This run uses the ASAP7 PDK with modified .lib files. The gates' delay, capacitance and power values were changed, so the results differ from those of the original ASAP7. The other PDK files (.lef, .gds, wire RC) are unchanged.

**config.mk**
```make
export PLATFORM = asap7
export DESIGN_NAME = led_blink_scheduler
export DESIGN_NICKNAME = d
export VERILOG_FILES = /design/src/rtl/led_sched_pkg.sv /design/src/rtl/led_channel.sv /design/src/rtl/led_blink_scheduler.sv
export SDC_FILE = /design/constraint.sdc
export NUM_CORES = 1
export LEC_CHECK = 0
export BUFFER_PORTS_ARGS = -buffer_cell BUFx4_ASAP7_75t_R
export CAP_MARGIN = 20
export CORE_MARGIN = 0.75
export CORE_UTILIZATION = 35
export CORNER = WC
export CTS_CLUSTER_SIZE = 30
export DETAILED_ROUTE_END_ITERATION = 6
export GPL_TIMING_DRIVEN = 0
export PLACE_DENSITY = 0.58
export SLEW_MARGIN = 20
export SYNTH_ARGS = -nofsm -noshare
export SYNTH_HDL_FRONTEND = slang
export SYNTH_SLANG_ARGS = --single-unit
export WC_NLDM_LIB_FILES = /design/modified/asap7sc7p5t_AO_RVT_SS_nldm_211120.lib /design/modified/asap7sc7p5t_INVBUF_RVT_SS_nldm_220122.lib /design/modified/asap7sc7p5t_OA_RVT_SS_nldm_211120.lib /design/modified/asap7sc7p5t_SIMPLE_RVT_SS_nldm_211120.lib /design/modified/asap7sc7p5t_SEQ_RVT_SS_nldm_220123.lib
```
**constraint.sdc**
```tcl
# times in ps, capacitances in fF
create_clock -name clk -period 4770 [get_ports clk]
set_clock_uncertainty 10 [all_clocks]
set_input_delay 238.5 -clock clk [delete_from_list [all_inputs] [get_ports clk]]
set_output_delay 238.5 -clock clk [all_outputs]
set_load 2 [all_outputs]
```
**src/rtl/led_sched_pkg.sv**
```systemverilog
// Shared types, default channel periods and width helper for the LED blink scheduler.
// Pure declarations: no latency, no flow control.
package led_sched_pkg;

    typedef enum logic {IDLE, RUN} state_t;

    localparam int DEF_N = 8;
    localparam logic [7:0] DEF_PERIODS [DEF_N] = '{
        8'd10, 8'd25, 8'd50, 8'd80, 8'd120, 8'd150, 8'd180, 8'd200
    };

    function automatic int clog2(input int v);
        int r;
        r = 0;
        while ((1 << r) < v) r++;
        return r;
    endfunction

endpackage

```
**src/rtl/led_channel.sv**
```systemverilog
// One LED channel: half-period counter, shadow/active period pair and LED flop.
// Toggles on the edge following a base tick; always accepts writes, no backpressure.
module led_channel
    import led_sched_pkg::*;
#(
    parameter int            PW  = 8,
    parameter logic [PW-1:0] DEF = '0
) (
    input  logic          clk,
    input  logic          aclr,
    input  logic          tick,
    input  logic          run,
    input  logic          sync,
    input  logic          wr,
    input  logic [PW-1:0] wdata,
    output logic          led
);

    localparam logic [PW-1:0] ONE = PW'(1);

    logic [PW-1:0] cnt;
    logic [PW-1:0] shadow;
    logic [PW-1:0] active;
    logic [PW-1:0] shadow_nxt;

    assign shadow_nxt = wr ? wdata : shadow;

    always_ff @(posedge clk or negedge aclr) begin
        if (!aclr) begin
            cnt    <= '0;
            shadow <= DEF;
            active <= DEF;
            led    <= 1'b0;
        end else begin
            shadow <= shadow_nxt;
            if (!run) begin
                cnt <= '0;
                led <= 1'b0;
                if (wr) active <= wdata;
            end else if (sync) begin
                cnt    <= '0;
                led    <= 1'b0;
                active <= shadow_nxt;
            end else if (tick) begin
                if (active == '0) begin
                    cnt    <= '0;
                    led    <= 1'b0;
                    active <= shadow;
                end else if (cnt == active - ONE) begin
                    // A toggle into a disabled period parks the LED low rather than high.
                    cnt    <= '0;
                    led    <= (shadow == '0) ? 1'b0 : ~led;
                    active <= shadow;
                end else begin
                    cnt <= cnt + ONE;
                end
            end
        end
    end

endmodule

```
**src/rtl/led_blink_scheduler.sv**
```systemverilog
// Shared prescaler, start/stop/sync FSM and CH blink channels on one time base.
// Base tick every TICK_DIV cycles in RUN; LED updates one cycle after tick; no backpressure.
module led_blink_scheduler
    import led_sched_pkg::*;
#(
    parameter  int TICK_DIV = 500000,
    parameter  int CH       = 8,
    parameter  int PW       = 8,
    localparam int AW       = (CH > 1) ? clog2(CH) : 1,
    localparam int PCW      = clog2(TICK_DIV)
) (
    input  logic          clk,
    input  logic          aclr,
    input  logic          start,
    input  logic          stop,
    input  logic          sync,
    input  logic          cfg_we,
    input  logic [AW-1:0] cfg_addr,
    input  logic [PW-1:0] cfg_period,
    output logic [CH-1:0] led,
    output logic          tick,
    output logic          running
);

    localparam logic [PCW-1:0] PLAST = PCW'(TICK_DIV - 1);

    logic [1:0]     rst_sync;
    logic           rst_n;
    state_t         state;
    logic [PCW-1:0] pcnt;
    logic           in_run;
    logic           clr;

    // Assert immediately, release aligned to clk.
    always_ff @(posedge clk or negedge aclr) begin
        if (!aclr) rst_sync <= 2'b00;
        else       rst_sync <= {rst_sync[0], 1'b1};
    end
    assign rst_n = rst_sync[1];

    always_ff @(posedge clk or negedge rst_n) begin
        if (!rst_n) begin
            state   <= IDLE;
            running <= 1'b0;
            pcnt    <= '0;
        end else begin
            case (state)
                IDLE: begin
                    pcnt <= '0;
                    if (start && !stop) begin
                        state   <= RUN;
                        running <= 1'b1;
                    end
                end
                RUN: begin
                    if (stop) begin
                        state   <= IDLE;
                        running <= 1'b0;
                        pcnt    <= '0;
                    end else if (sync || pcnt == PLAST) begin
                        pcnt <= '0;
                    end else begin
                        pcnt <= pcnt + PCW'(1);
                    end
                end
                default: begin
                    state   <= IDLE;
                    running <= 1'b0;
                    pcnt    <= '0;
                end
            endcase
        end
    end

    assign in_run = (state == RUN);
    assign tick   = in_run && (pcnt == PLAST);
    // stop and sync both realign the channels; stop additionally drops the FSM to IDLE.
    assign clr    = in_run && (stop || sync);

    for (genvar i = 0; i < CH; i++) begin : g_ch
        logic wr;
        assign wr = cfg_we && (int'(cfg_addr) == i);

        led_channel #(
            .PW  (PW),
            .DEF (PW'(DEF_PERIODS[i % DEF_N]))
        ) u_ch (
            .clk   (clk),
            .aclr  (rst_n),
            .tick  (tick),
            .run   (in_run),
            .sync  (clr),
            .wr    (wr),
            .wdata (cfg_period),
            .led   (led[i])
        );
    end

endmodule

```
**asap7_excerpts/config.mk**
```make
# Some lines of asap7/config.mk
# The design's config.mk overrides what is set with ?=.
export DONT_USE_CELLS          = *x1p*_ASAP7* *xp*_ASAP7*
export DONT_USE_CELLS          += SDF* ICG*
export MIN_ROUTING_LAYER       ?= M2
export MIN_CLK_ROUTING_LAYER   ?= M4
export MAX_ROUTING_LAYER       ?= M7
```
**asap7_excerpts/tech.lef**
```lef
# Some lines of asap7/lef/asap7_tech_1x_201209.lef
LAYER M2
  TYPE ROUTING ;
  DIRECTION HORIZONTAL ;
  WIDTH 0.018 ;
  PITCH 0.045 0.036 ;
END M2
LAYER M3
  TYPE ROUTING ;
  DIRECTION VERTICAL ;
  PITCH 0.036 ;
  WIDTH 0.018 ;
END M3
LAYER M4
  TYPE ROUTING ;
  DIRECTION HORIZONTAL ;
  PITCH 0.048 ;
  WIDTH 0.024 ;
END M4
LAYER M5
  TYPE ROUTING ;
  DIRECTION VERTICAL ;
  PITCH 0.048 ;
  WIDTH 0.024 ;
END M5
LAYER M6
  TYPE ROUTING ;
  DIRECTION HORIZONTAL ;
  PITCH 0.064 ;
  WIDTH 0.032 ;
END M6
LAYER M7
  TYPE ROUTING ;
  DIRECTION VERTICAL ;
  PITCH 0.064 ;
  WIDTH 0.032 ;
  TYPE ROUTING ;
  DIRECTION VERTICAL ;
END M7
# Some lines of asap7/lef/asap7sc7p5t_28_R_1x_220121a.lef
SITE asap7sc7p5t
  CLASS CORE ;
  SIZE 0.054 BY 0.270 ;
END asap7sc7p5t
```
**asap7_excerpts/setRC.tcl**
```tcl
# Some lines of asap7/setRC.tcl
# Resistance in kohm and capacitance in fF, per um of wire. Final timing uses extracted values instead.
set_layer_rc -layer M2 -resistance 4.62311E-02 -capacitance 1.84542E-01
set_layer_rc -layer M3 -resistance 3.63251E-02 -capacitance 1.53955E-01
set_layer_rc -layer M4 -resistance 2.03083E-02 -capacitance 1.89434E-01
set_layer_rc -layer M5 -resistance 1.93005E-02 -capacitance 1.71593E-01
set_layer_rc -layer M6 -resistance 1.18619E-02 -capacitance 1.76146E-01
set_layer_rc -layer M7 -resistance 1.25311E-02 -capacitance 1.47030E-01
set_wire_rc -signal -resistance 3.23151E-02 -capacitance 1.73323E-01
set_wire_rc -clock -resistance 5.13971E-02 -capacitance 1.44549E-01
```
**asap7_excerpts/modified/cells.lib**
```liberty
/* Modified .lib (not the original ASAP7 values) */
/* An excerpt, not the whole library; the values are the modified ones that the flow read. Cells:
   for some kinds of gate, the type with the most instances after synthesis (run 1). It also covers
   part of the worst setup path after layout (run 1). Delay tables are given for some arcs of that
   path, cut to the rows and columns near its slews and loads. Further tables are examples, with
   their first few index points only. All files have the units and conditions of the first.
   Everything else is left out. */
/* /design/modified/asap7sc7p5t_AO_RVT_SS_nldm_211120.lib (modified) */
library (asap7sc7p5t_AO_RVT_SS_nldm_211120) {
  delay_model : table_lookup;
  capacitive_load_unit (1,ff);
  leakage_power_unit : "1pW";
  time_unit : "1ps";
  voltage_unit : "1V";
  input_threshold_pct_fall : 50;
  input_threshold_pct_rise : 50;
  nom_voltage : 0.63;
  output_threshold_pct_fall : 50;
  output_threshold_pct_rise : 50;
  slew_lower_threshold_pct_fall : 10;
  slew_lower_threshold_pct_rise : 10;
  slew_upper_threshold_pct_fall : 90;
  slew_upper_threshold_pct_rise : 90;
  lu_table_template (delay_template_7x7_x1) {
    variable_1 : input_net_transition;
    variable_2 : total_output_net_capacitance;
  }
  cell (AO21x1_ASAP7_75t_R) {
    area : 0.08748;
    leakage_power () {
      value : 1228.59;
    }
    pin (Y) {
      direction : output;
      function : "(A1 * A2) + (B)";
      max_capacitance : 46.08;
      timing () {
        related_pin : "A1";
        timing_sense : positive_unate;
        timing_type : combinational;
        cell_rise (delay_template_7x7_x1) {
          index_1 ("5, 10, 20");
          index_2 ("0.72, 1.44, 2.88");
          values ( \
            "27.474, 33.3203, 44.0915", \
            "28.88, 34.7297, 45.4993", \
            "31.5992, 37.4108, 48.184" \
          );
        }
      }
    }
    pin (A1) {
      direction : input;
      capacitance : 0.4682;
    }
    pin (A2) {
      direction : input;
      capacitance : 0.480709;
    }
    pin (B) {
      direction : input;
      capacitance : 0.481518;
    }
  }
}
/* /design/modified/asap7sc7p5t_INVBUF_RVT_SS_nldm_220122.lib (modified) */
library (asap7sc7p5t_INVBUF_RVT_SS_nldm_211120) {
  lu_table_template (delay_template_7x7_x1) {
    variable_1 : input_net_transition;
    variable_2 : total_output_net_capacitance;
  }
  cell (BUFx2_ASAP7_75t_R) {
    area : 0.0729;
    leakage_power () {
      value : 1716.17;
    }
    pin (Y) {
      direction : output;
      function : "A";
      max_capacitance : 92.16;
    }
    pin (A) {
      direction : input;
      capacitance : 0.59767;
    }
  }
  cell (BUFx3_ASAP7_75t_R) {
    area : 0.08748;
    pin (Y) {
      direction : output;
      function : "A";
      max_capacitance : 92.16;
      timing () {
        related_pin : "A";
        timing_sense : positive_unate;
        timing_type : combinational;
        cell_fall (delay_template_7x7_x1) {
          index_1 ("20, 40, 80, 160");
          index_2 ("2.88, 5.76, 11.52, 23.04");
          values ( \
            "31.8025, 37.1739, 46.6745, 64.6816", \
            "38.3831, 43.7748, 53.2715, 71.1503", \
            "48.7546, 54.3823, 64.0912, 82.0745", \
            "62.2468, 68.4145, 78.3804, 96.6378" \
          );
        }
      }
    }
    pin (A) {
      direction : input;
      capacitance : 0.693494;
    }
  }
  cell (INVx1_ASAP7_75t_R) {
    area : 0.04374;
    leakage_power () {
      value : 431.366;
    }
    pin (Y) {
      direction : output;
      function : "!A";
      max_capacitance : 46.08;
      timing () {
        related_pin : "A";
        timing_sense : negative_unate;
        timing_type : combinational;
        cell_rise (delay_template_7x7_x1) {
          index_1 ("5, 10");
          index_2 ("0.72, 1.44, 2.88");
          values ( \
            "12.2213, 17.9867, 29.3708", \
            "14.3978, 20.2029, 31.6001" \
          );
        }
      }
    }
    pin (A) {
      direction : input;
      capacitance : 0.787122;
    }
  }
}
/* /design/modified/asap7sc7p5t_OA_RVT_SS_nldm_211120.lib (modified) */
library (asap7sc7p5t_OA_RVT_SS_nldm_211120) {
  lu_table_template (delay_template_7x7_x1) {
    variable_1 : input_net_transition;
    variable_2 : total_output_net_capacitance;
  }
  power_lut_template (power_template_7x7_x1) {
    variable_1 : input_transition_time;
    variable_2 : total_output_net_capacitance;
  }
  cell (OA21x2_ASAP7_75t_R) {
    area : 0.10206;
    leakage_power () {
      value : 2495.68;
    }
    pin (Y) {
      direction : output;
      function : "(A1 * B) + (A2 * B)";
      max_capacitance : 92.16;
      timing () {
        related_pin : "A1";
        timing_sense : positive_unate;
        timing_type : combinational;
        cell_rise (delay_template_7x7_x1) {
          index_1 ("5, 10");
          index_2 ("1.44, 2.88");
          values ( \
            "25.3657, 30.2396", \
            "26.6519, 31.5324" \
          );
        }
      }
      internal_power () {
        related_pin : "B";
        when : "(!A1 * A2)";
        rise_power (power_template_7x7_x1) {
          index_1 ("5, 10, 20");
          index_2 ("1.44, 2.88, 5.76");
          values ( \
            "0.132148, 0.137953, 0.143362", \
            "0.130299, 0.1359, 0.141401", \
            "0.127176, 0.132248, 0.137742" \
          );
        }
      }
    }
    pin (A1) {
      direction : input;
      capacitance : 0.605346;
    }
    pin (A2) {
      direction : input;
      capacitance : 0.64065;
    }
    pin (B) {
      direction : input;
      capacitance : 0.627297;
    }
  }
}
/* /design/modified/asap7sc7p5t_SIMPLE_RVT_SS_nldm_211120.lib (modified) */
library (asap7sc7p5t_SIMPLE_RVT_SS_nldm_211120) {
  lu_table_template (delay_template_7x7_x1) {
    variable_1 : input_net_transition;
    variable_2 : total_output_net_capacitance;
  }
  power_lut_template (power_template_7x7_x1) {
    variable_1 : input_transition_time;
    variable_2 : total_output_net_capacitance;
  }
  cell (AND3x1_ASAP7_75t_R) {
    area : 0.08748;
    leakage_power () {
      value : 1583.19;
    }
    pin (Y) {
      direction : output;
      function : "(A * B * C)";
      max_capacitance : 46.08;
      timing () {
        related_pin : "A";
        timing_sense : positive_unate;
        timing_type : combinational;
        cell_rise (delay_template_7x7_x1) {
          index_1 ("5, 10, 20");
          index_2 ("0.72, 1.44, 2.88");
          values ( \
            "26.5377, 31.3652, 39.7404", \
            "27.5394, 32.3385, 40.7376", \
            "29.8355, 34.6488, 43.042" \
          );
        }
      }
    }
    pin (A) {
      direction : input;
      capacitance : 0.724242;
    }
    pin (B) {
      direction : input;
      capacitance : 0.674696;
    }
    pin (C) {
      direction : input;
      capacitance : 0.673653;
    }
  }
  cell (NAND2x1_ASAP7_75t_R) {
    area : 0.08748;
    leakage_power () {
      value : 897.512;
    }
    pin (Y) {
      direction : output;
      function : "(!A) + (!B)";
      max_capacitance : 46.08;
      timing () {
        related_pin : "A";
        timing_sense : negative_unate;
        timing_type : combinational;
        cell_rise (delay_template_7x7_x1) {
          index_1 ("5, 10");
          index_2 ("0.72, 1.44, 2.88");
          values ( \
            "14.6433, 19.2865, 28.3773", \
            "16.2518, 20.9348, 30.0633" \
          );
        }
      }
      internal_power () {
        related_pin : "B";
        rise_power (power_template_7x7_x1) {
          index_1 ("5, 10");
          index_2 ("0.72, 1.44, 2.88");
          values ( \
            "0.117674, 0.121355, 0.124032", \
            "0.112841, 0.11745, 0.120642" \
          );
        }
      }
    }
    pin (A) {
      direction : input;
      capacitance : 1.06363;
    }
    pin (B) {
      direction : input;
      capacitance : 1.06311;
    }
  }
  cell (NOR2x1_ASAP7_75t_R) {
    area : 0.08748;
    leakage_power () {
      value : 960.296;
    }
    pin (Y) {
      direction : output;
      function : "(!A * !B)";
      max_capacitance : 46.08;
      timing () {
        related_pin : "B";
        timing_sense : negative_unate;
        timing_type : combinational;
        cell_rise (delay_template_7x7_x1) {
          index_1 ("20, 40, 80");
          index_2 ("0.72, 1.44");
          values ( \
            "21.9634, 28.2586", \
            "27.256, 35.7263", \
            "33.8037, 44.9442" \
          );
        }
      }
    }
    pin (A) {
      direction : input;
      capacitance : 1.29748;
    }
    pin (B) {
      direction : input;
      capacitance : 1.3188;
    }
  }
  cell (OR3x1_ASAP7_75t_R) {
    area : 0.08748;
    leakage_power () {
      value : 721.044;
    }
    pin (Y) {
      direction : output;
      function : "(A) + (B) + (C)";
      max_capacitance : 46.08;
    }
    pin (A) {
      direction : input;
      capacitance : 0.532704;
    }
    pin (B) {
      direction : input;
      capacitance : 0.495576;
    }
    pin (C) {
      direction : input;
      capacitance : 0.496081;
    }
  }
  cell (OR5x1_ASAP7_75t_R) {
    area : 0.11664;
    pin (Y) {
      direction : output;
      function : "(A) + (B) + (C) + (D) + (E)";
      max_capacitance : 46.08;
      timing () {
        related_pin : "E";
        timing_sense : positive_unate;
        timing_type : combinational;
        cell_fall (delay_template_7x7_x1) {
          index_1 ("20, 40, 80");
          index_2 ("0.72, 1.44");
          values ( \
            "96.5646, 105.841", \
            "100.604, 109.875", \
            "107.384, 116.621" \
          );
        }
      }
    }
    pin (A) {
      direction : input;
      capacitance : 0.468566;
    }
    pin (B) {
      direction : input;
      capacitance : 0.421697;
    }
    pin (C) {
      direction : input;
      capacitance : 0.420198;
    }
    pin (D) {
      direction : input;
      capacitance : 0.42144;
    }
    pin (E) {
      direction : input;
      capacitance : 0.45752;
    }
  }
  cell (TIEHIx1_ASAP7_75t_R) {
    area : 0.04374;
    leakage_power () {
      value : 0.914101;
    }
    pin (H) {
      direction : output;
      function : "1";
    }
  }
  cell (XNOR2x2_ASAP7_75t_R) {
    area : 0.16038;
    leakage_power () {
      value : 1705.58;
    }
    pin (Y) {
      direction : output;
      function : "(A * B) + (!A * !B)";
      max_capacitance : 92.16;
      timing () {
        related_pin : "A";
        timing_sense : positive_unate;
        timing_type : combinational;
        when : "B";
        cell_rise (delay_template_7x7_x1) {
          index_1 ("5, 10");
          index_2 ("1.44, 2.88, 5.76");
          values ( \
            "31.5814, 37.4097, 47.4801", \
            "32.892, 38.7224, 48.7938" \
          );
        }
      }
    }
    pin (A) {
      direction : input;
      capacitance : 0.893169;
    }
    pin (B) {
      direction : input;
      capacitance : 0.850203;
    }
  }
}
/* /design/modified/asap7sc7p5t_SEQ_RVT_SS_nldm_220123.lib (modified) */
library (asap7sc7p5t_SEQ_RVT_SS_nldm_220123) {
  lu_table_template (delay_template_7x7) {
    variable_1 : input_net_transition;
    variable_2 : total_output_net_capacitance;
  }
  power_lut_template (passive_power_template_7x1) {
    variable_1 : input_transition_time;
  }
  cell (DFFASRHQNx1_ASAP7_75t_R) {
    area : 0.37908;
    leakage_power () {
      value : 2923.2;
    }
    pin (QN) {
      direction : output;
      function : "IQN";
      max_capacitance : 46.08;
      timing () {
        related_pin : "CLK";
        timing_sense : non_unate;
        timing_type : rising_edge;
        cell_fall (delay_template_7x7) {
          index_1 ("20, 40, 80");
          index_2 ("2.88, 5.76");
          values ( \
            "114.905, 136.477", \
            "122.164, 143.722", \
            "133.77, 155.35" \
          );
        }
      }
    }
    pin (CLK) {
      direction : input;
      capacitance : 0.429642;
      internal_power () {
        when : "(!D * !RESETN * !SETN * !QN)";
        rise_power (passive_power_template_7x1) {
          index_1 ("5, 10");
          values ( \
            "0.127361, 0.126418" \
          );
        }
      }
    }
    pin (D) {
      direction : input;
      capacitance : 0.522533;
    }
    pin (RESETN) {
      direction : input;
      capacitance : 0.696985;
    }
    pin (SETN) {
      direction : input;
      capacitance : 1.01615;
    }
    ff (IQN,IQNN) {
      clear : "!SETN";
      clocked_on : "CLK";
      next_state : "!D";
      preset : "!RESETN";
    }
  }
}
```
Results with the modified .lib:
# Cells and area after synthesis (run 1), for the excerpt's cell types
# synth_cell_usage
cell	count	area_um2
DFFASRHQNx1	223	84.535
NAND2x1	166	14.522
OA21x2	119	12.145
AO21x1	86	7.523
AND3x1	79	6.911
INVx1	78	3.412
NOR2x1	73	6.386
XNOR2x2	60	9.623
BUFx2	59	4.301
OR3x1	45	3.937
OR5x1	12	1.400
BUFx3	10	0.875
TIEHIx1	1	0.044
types not in the excerpt (27)	296	36.158
all cells	1307	191.771

# Slew, load and delay along the final worst setup path (run 1)
# Extracted parasitics: loads include the wires, and delays are computed at the effective capacitance, not at the whole load.
# layout_path_start
kind	reg-to-output
launch_clock_arrival_ps	115.1
# layout_path_arcs
cell	pins	edges	wire_delay_in_ps	in_slew_ps	output_load_fF	arc_delay_ps
DFFASRHQNx1	CLK -> QN	rise -> fall	0.0	23.1	4.08	124.8
OR5x1	E -> Y	fall -> fall	0.4	77.5	0.74	107.2
BUFx3	A -> Y	fall -> fall	0.1	34.2	5.10	40.2
OR5x1	C -> Y	fall -> fall	0.7	24.6	0.63	91.7
OR5x1	C -> Y	fall -> fall	0.1	32.4	5.29	137.2
BUFx3	A -> Y	fall -> fall	1.2	100.0	13.17	68.5
BUFx4f	A -> Y	fall -> fall	4.5	55.1	14.41	53.6
NOR2x1	B -> Y	fall -> rise	4.3	46.9	0.74	28.6
BUFx4	A -> Y	rise -> rise	0.1	36.1	2.28	41.6
# layout_capture
arrival_time_ps	820.0
required_ps	4521.5
path_slack_ps	3701.5

Results with the modified .lib:
==> results of run 1 <==
==> layout make-up <==
cell class                 instances  area [µm²]  share of cell area
buffer                            72        5.70              0.0262
clock buffer                      19        5.03              0.0232
clock inverter                     2       0.131            0.000604
inverter                          78        3.47              0.0160
multi-input combinational        933        98.1               0.451
sequential                       223        84.5               0.389
tap                              172        5.02              0.0231
tie                              224        9.80              0.0451
timing repair buffer              39        5.48              0.0252
==> state kept, by name (all words and copies together) (netlist names) <==
signal            cells
g_ch.u_ch.shadow     64
pcnt                 19
in_run                1
g_ch.u_ch.led         8
g_ch.u_ch.cnt        64
rst_sync              2
running               1
g_ch.u_ch.active     64
==> cells in the mapped netlist <==
master	number	area, µm²
AND4x1_ASAP7_75t_R	25	2.55
BUFx2_ASAP7_75t_R	59	4.30
DFFASRHQNx1_ASAP7_75t_R	223	84.5
BUFx12f_ASAP7_75t_R	1	0.262
NAND2x1_ASAP7_75t_R	166	14.5
BUFx3_ASAP7_75t_R	10	0.875
XOR2x2_ASAP7_75t_R	35	5.61
AND2x2_ASAP7_75t_R	39	3.41
AO21x1_ASAP7_75t_R	86	7.52
OA21x2_ASAP7_75t_R	119	12.1
OR2x2_ASAP7_75t_R	20	1.75
AOI21x1_ASAP7_75t_R	28	3.27
OA211x2_ASAP7_75t_R	27	3.15
OAI21x1_ASAP7_75t_R	25	2.92
AO221x1_ASAP7_75t_R	2	0.292
AO31x2_ASAP7_75t_R	2	0.467
AO22x1_ASAP7_75t_R	2	0.262
BUFx6f_ASAP7_75t_R	1	0.146
AO222x2_ASAP7_75t_R	1	0.175
BUFx4f_ASAP7_75t_R	1	0.117
NOR2x2_ASAP7_75t_R	1	0.146
NAND3x1_ASAP7_75t_R	7	1.12
OAI22x1_ASAP7_75t_R	1	0.146
TIEHIx1_ASAP7_75t_R	1	0.0437
AOI221x1_ASAP7_75t_R	2	0.408
OA33x2_ASAP7_75t_R	1	0.146
OR4x1_ASAP7_75t_R	24	2.45
OR3x1_ASAP7_75t_R	45	3.94
NOR3x1_ASAP7_75t_R	2	0.321
OA31x2_ASAP7_75t_R	1	0.219
INVx1_ASAP7_75t_R	78	3.41
OR5x1_ASAP7_75t_R	12	1.40
AO211x2_ASAP7_75t_R	4	0.933
NOR2x1_ASAP7_75t_R	73	6.39
AOI22x1_ASAP7_75t_R	10	1.46
XNOR2x2_ASAP7_75t_R	60	9.62
AOI211x1_ASAP7_75t_R	3	0.525
AND3x1_ASAP7_75t_R	79	6.91
AND5x1_ASAP7_75t_R	21	2.45
OA22x2_ASAP7_75t_R	10	1.46
==> per-stage QoR <==
step | cells | utilization
floorplan | 1530 | -
global placement | 1728 | 0.385
detailed placement | 1739 | 0.390
CTS | 1760 | 0.400
global route | 1762 | 0.400
finish | 1762 | 0.400
==> metal layers <==
metal  part of all wire  track usage  wire length [µm]  vias up
M3                 0.51        0.167              2060      574
M5                0.014      0.00950                56        0
M4                0.070       0.0117               286       41
M6                    0            0                 0        0
M7                    0            0                 0        -
M2                 0.41        0.196              1660     7465
M1                    -            -                 -     4833
==> worst max-delay path, delay by kind of cell (launching register included) <==
| kind | cells | cell delay, ps |
|---|---|---|
| buf+inv | 4 | 204 |
| flops | 1 | 125 |
| simple gates | 4 | 365 |
==> power by group <==
part           internal [µW]  switching [µW]
Sequential              24.4            7.92
Combinational           12.5            13.6
Clock                   9.37            15.4
==> worst min-delay path by stage <==
stage / startpoint / cells past startpoint / endpoint
2_1_floorplan: rst_sync[0]$_DFF_PN0_ / 1 / rst_sync[1]$_DFF_PN0_
3_3_place_gp: rst_sync[0]$_DFF_PN0_ / 1 / rst_sync[1]$_DFF_PN0_
3_5_place_dp: rst_sync[0]$_DFF_PN0_ / 1 / rst_sync[1]$_DFF_PN0_
4_1_cts: rst_sync[0]$_DFF_PN0_ / 1 / rst_sync[1]$_DFF_PN0_
5_1_grt: rst_sync[0]$_DFF_PN0_ / 1 / rst_sync[1]$_DFF_PN0_
6_report: rst_sync[0]$_DFF_PN0_ / 1 / rst_sync[1]$_DFF_PN0_
==> cell families (layout without fill, tap and decap cells) <==
logic type / after synthesis / in the layout / synth area share
AND/OR/NAND/NOR: 514 / 514 / 0.247
other: 1 / 224 / 0.000228
AO/OA/AOI/OAI: 324 / 324 / 0.185
XOR/XNOR: 95 / 95 / 0.0794
buffers and inverters: 150 / 210 / 0.0475
flip-flops: 223 / 223 / 0.441
==> results summary, run 1 <==
The average wire per cell in the routed design is 2.31 µm. The portion of the clock cycle consumed by the worst path in the final layout is 0.224. The power density over the cells came out at slightly below 400 nW/µm². The overall power of the completed layout came out at around 85 µW.

For this run, the detailed router's first-pass iteration total came to 4. The peak per-stage delay on the critical path is 137 ps. The share of final-layout standard cells stronger than drive strength 1 is 0.286.

The worst register-to-register path has a depth of 10. The worst-case setup margin in the final layout is 3702 ps. Clock tree synthesis found a total of between 200 and 250 sinks. Before CTS, the worst setup slack after placement is approximately 3800 ps.

The share of the Yosys chip area taken by registers is 0.441. The number of rows in the core area is 86. Counting the buffers created by CTS gives 14.

In this design, the critical path's most frequently occurring cell is OR5x1_ASAP7_75t_R. The critical path ends at tick. Detailed routing inserted a total of 12.9k vias. The core region is about 540 µm². The most common cell after layout, fill and taps aside is TIEHIx1_ASAP7_75t_R. The critical path is of the flip-flop to output port type.

The critical path goes through OR5x1 -> BUFx3 -> OR5x1 -> OR5x1 -> BUFx3 -> BUFx4f -> NOR2x1 -> BUFx4. STA puts the critical path data arrival time at about 800 ps. The highest ir drop seen on vdd is around 190 µV.

The first element of the critical path is pcnt[0]$_DFF_PN0_. The setup slack on the worst flop-to-flop path is around 3900 ps. The category of the worst setup path capture point is an output port. The total number of yosys warnings came out at 1. The slew at the pin closest to its max-slew limit came out at between 150 and 200 ps. STA classifies the critical path startpoint as a flip-flop. After detailed routing, the number of remaining DRC violations is 0. The detail route stage leaves a number of antenna-violating nets equal to 0. The area of the die came out at ~620 µm². The total global-route track usage is 0.0794. The leakage power is 1.70 µW.

The synthesized instance count came out at 1307. In this run the worst hold path is classified as flip-flop to flip-flop. In the layout the commonest cells are TIEHIx1_ASAP7_75t_R, DFFASRHQNx1_ASAP7_75t_R, NAND2x1_ASAP7_75t_R. After clock tree synthesis, the flow added hold-fix buffers numbering 0.

The first global-routing pass estimated approximately 6.3 mm of wire. The number of storage elements in the synthesis netlist came out at around 220. The number of filler instances in the final layout is between 2k and 3k. The post-place instance area is 212 µm².

The die is approximately 25 µm tall. After routing, the total negative slack on setup checks comes to 0 ps. The H-tree depth reported by CTS came out at 1. The mean area per synthesized cell came out at around 0.15 µm². The slowest stage of the critical path belongs to the cell OR5x1_ASAP7_75t_R.

The number of buffers between clock root and the deepest sink came out at 3. The maximum number of pins on one net before global-route repair is 25. The final-report hold violation count came out at 0. The weighted congestion reported at the end of routability-driven placement is approximately 0.55. The estimated wirelength of the detail-placed design came out at about 2.9 mm. The number of maximum-capacitance constraint violations came out at 0. The number of unique standard cell types used by synthesis came out at 40.

The number of global-route vias before repair is about 12k. The aggregate global routing overflow is 0. The maximum fanout encountered on the critical timing path is 10. The detailed-route wire length is roughly 4.1 mm.

The clock tree from TritonCTS is done. The area of all placed cells without fillers came out at between 200 and 250 µm². The effective utilization at floorplan is 0.353.

The antenna diode count is 0. The first-iteration detailed-routing DRC count came out at between 300 and 400. The horizontal extent of the die is 24.9 µm. The root buffer cell is BUFx8_ASAP7_75t_R. The fmax is ~940 MHz. The final max-slew violation count is 0.

The endpoint of the most critical register-to-register path is g_ch[4].u_ch.led$_DFFE_PN0P_. After clock tree synthesis, the clock-pin slew on the worst setup and hold paths is approximately 24 ps. The required time at the endpoint of the critical path is 4522 ps. The final-stage net count came out at 1602.

The final setup violation count is 0. Hold timing on the final database bottoms out at a slack of approximately 65 ps. The count of cells resized by post-cts repair came out at 0.

The minimum period implied by the final worst setup slack came out at between 1000 and 1500 ps. The headroom to the max-slew limit came out at 0.492. Relative to the synthesized area, the layout overhead comes to 13.3%. The number of vias per cell is ~7.3.

27 I/O pins were placed. At the later pin of the worst-skew pair, clock insertion delay measures 116 ps. The mapped netlist covers 192 µm². Setup repair after global routing left no endpoint under its margin.

The launch point of the worst reg-to-reg path is pcnt[0]$_DFF_PN0_. The flow ran to the end, and the final reports show no timing, DRC or antenna violations. In this run the tool buffered the top-level ports with 26 buffer cells. The number of setup buffers added after CTS is 0.
(Power assumes the default switching activity.)
==> run 2, diff against run 1 <==
==> constraint.sdc (replaced) <==
# times in ps, capacitances in fF
create_clock -name clk -period 1070 [get_ports clk]
set_clock_uncertainty 10 [all_clocks]
set_input_delay 53.5 -clock clk [delete_from_list [all_inputs] [get_ports clk]]
set_output_delay 53.5 -clock clk [all_outputs]
set_load 2 [all_outputs]
Results with the modified .lib:
==> run 2 against run 1 <==
Against the previous run: global-route usage is essentially flat; sequential power grew to 4.4 times the previous value; cell area up 0.17%; combinational power increased to 4.3 times the previous value; register-to-register slack worse by 3700 ps; worst setup slack got worse by 3500 ps; largest cell class unchanged.
==> results summary, run 2 (synthesis gave the netlist of run 1 again) <==
The floorplan core area came out at around 540 µm². The number of setup buffers added after CTS is 0. The weighted congestion reported at the end of routability-driven placement came out at about 0.55.

TritonCTS built the clock tree. The insertion delay of the later-clocked pin in the worst-skew pair came out at between 100 and 150 ps. The slew at the pin closest to its max-slew limit is 235 ps. The critical path is of the flip-flop to flip-flop type. From synthesis to final layout, the design area changed by 13.5%. The die covers 620 µm². The detailed-route wire length is approximately 4.1 mm. Across the VDD grid, the largest voltage drop is around 800 µV.

The signal arrival time at the worst endpoint came out at ~970 ps. The power density over the cells is 1720 nW/µm². Leaving out fill and tap cells, the most frequent cell in the layout is TIEHIx1_ASAP7_75t_R. The number of iterations in the first detailed-routing pass came out at 3. In the global route stage, overall resource usage came out at 0.0790. The number of placed instances with taps included is about 1.7k. The post-route worst hold slack came out at around 4.7 ps. OpenSTA, run right after detailed placement, puts the worst setup slack at roughly 180 ps. The maximum fanout encountered on the critical timing path is 10.

The chip height came out at ~25 µm. The final-report hold violation count was 0. The remaining antenna violation count after routing is 0.

The largest registers in the layout are g_ch.u_ch.active: 64 flops, g_ch.u_ch.cnt: 64 flops, g_ch.u_ch.shadow: 64 flops. The number of input and output port buffers inserted came out at 26. The DRC violation count after routing came out at 0. The first global-routing pass estimated around 6.3 mm of wire.

Counting along the longest clock path gives a buffer depth of 3. The flow ran to the end, and the final reports show no timing, DRC or antenna violations. In this design, the stage delay of the slowest critical-path cell is about 140 ps. The antenna diode count is 0. The portion of the clock cycle consumed by the worst path in the final layout came out at 0.843. The number of buffers created by CTS is 14. The final route contains between 10k and 15k vias. The number of clock sinks came out at around 220. After clock tree synthesis, the clock-pin slew on the worst setup and hold paths is approximately 23 ps. The first-iteration detailed-routing DRC count is around 290. The number of cells in the finished layout apart from fillers came out at between 1.5k and 2k. The number of global-route vias before repair is 11.5k. Traced cell by cell, the critical path runs through OR5x1 -> BUFx3 -> OR5x1 -> OR5x1 -> BUFx3 -> NAND2x1 -> BUFx3 -> BUFx2 -> AND5x1 -> AO21x1. The horizontal extent of the die is approximately 25 µm. The number of maximum-capacitance constraint violations came out at 0.

The H-tree depth reported by CTS is 1. The top cell types in the final layout, fill and taps aside, are TIEHIx1_ASAP7_75t_R, DFFASRHQNx1_ASAP7_75t_R, NAND2x1_ASAP7_75t_R. The effective utilization at floorplan came out at 0.353.

The average wire per cell in the routed design is 2.30 µm. The final max-slew violation count was 0. The tree is rooted in a BUFx8_ASAP7_75t_R. Setup slack closes at ~170 ps. The share of final-layout standard cells stronger than drive strength 1 came out at 0.288.

Setup violations remaining at the end of the flow were counted as 0. The leakage power came out at 1.70 µW. The fmax is around 1100 MHz. The final-stage net count came out at approximately 1.6k. For this run the aggregate overflow at the end of global routing stands at 0. The floorplan has 86 rows. The headroom to the max-slew limit came out at 0.264. Counting I/O delays and the setup requirement, the final critical path takes approximately 900 ps. On the critical path, the stage with the largest delay is an instance of OR5x1_ASAP7_75t_R. The maximum number of pins on one net before global-route repair is 41. Setup repair after global routing left no endpoint under its margin. STA classifies the critical path startpoint as a flip-flop. STA puts the critical path data required time at approximately 1100 ps. The category of the worst setup path capture point is a flip-flop. The I/O pin count is 27.

The type of the most critical hold path is input pin to async pin. The HPWL after detailed placement is 2.84 mm. Using the TritonRoute via totals, the vias-per-cell ratio works out to around 7.4.
==> run 2: area by class of cell <==
type	count	area [µm²]
Tie cell	224	9.80
Clock buffer	18	4.96
Tap cell	172	5.02
Timing Repair Buffer	42	5.66
Sequential cell	223	84.5
Inverter	78	3.53
Fill cell	2660	325
Clock inverter	6	0.335
Buffer	72	5.70
Multi-Input combinational cell	933	98.1
==> run 2: worst paths after layout <==
kind                                       startpoint                            endpoint  slack [ps]  depth (start not counted)
worst max-delay path                pcnt[0]$_DFF_PN0_        g_ch[5].u_ch.led$_DFFE_PN0P_         168                         10
worst min-delay path                             aclr               rst_sync[1]$_DFF_PN0_           5                          5
worst max register to register      pcnt[0]$_DFF_PN0_        g_ch[5].u_ch.led$_DFFE_PN0P_         168                         10
worst min register to register  rst_sync[0]$_DFF_PN0_               rst_sync[1]$_DFF_PN0_          63                          1
max in group asynchronous       rst_sync[1]$_DFF_PN0_  g_ch[4].u_ch.active[3]$_DFFE_PN1P_         597                          6
min in group clk                        cfg_period[3]  g_ch[6].u_ch.active[3]$_DFFE_PN0P_           9                          4
==> run 2: power breakdown <==
group	internal, µW	switching, µW	total [µW]
Clock	41.7	70.3	112
Sequential	109	35.1	144
Combinational	55.9	60.7	118
Total	206	166	374
==> run 2: worst max-delay path: cells and delay by family, from the launching register on <==
family          cells  cell delay (ps)
simple gates        5              431
flops               1              126
compound gates      1               28
buf+inv             4              250
==> run 2: per-stage QoR <==
| step | power (µW) | setup TNS [ps] | area, µm² | util |
|---|---|---|---|---|
| global placement | 261 | -11480 | 209 | 0.385 |
| detailed placement | 263 | 0 | 212 | 0.390 |
| global route | 391 | 0 | 218 | 0.401 |
| finish | 374 | 0 | 218 | 0.401 |
| CTS | 376 | 0 | 218 | 0.401 |
| floorplan | 244 | 0 | 202 | - |
==> run 2: repair_timing <==
| action | in CTS | in global routing |
|---|---|---|
| resized for setup | 0 | 0 |
| hold endpoints to repair | 4 | 0 |
| hold buffers | 10 | 0 |
==> run 2: per-layer routing <==
layer  GRT usage  wire length [µm]  vias to the layer above  share of wire
M3         0.168              2100                      511           0.52
M7             0                 0                        -              0
M5        0.0107                61                        0          0.015
M6             0                 0                        0              0
M1             -                 -                     4842              -
M2         0.193              1640                     7599           0.40
M4        0.0105               259                       45          0.064
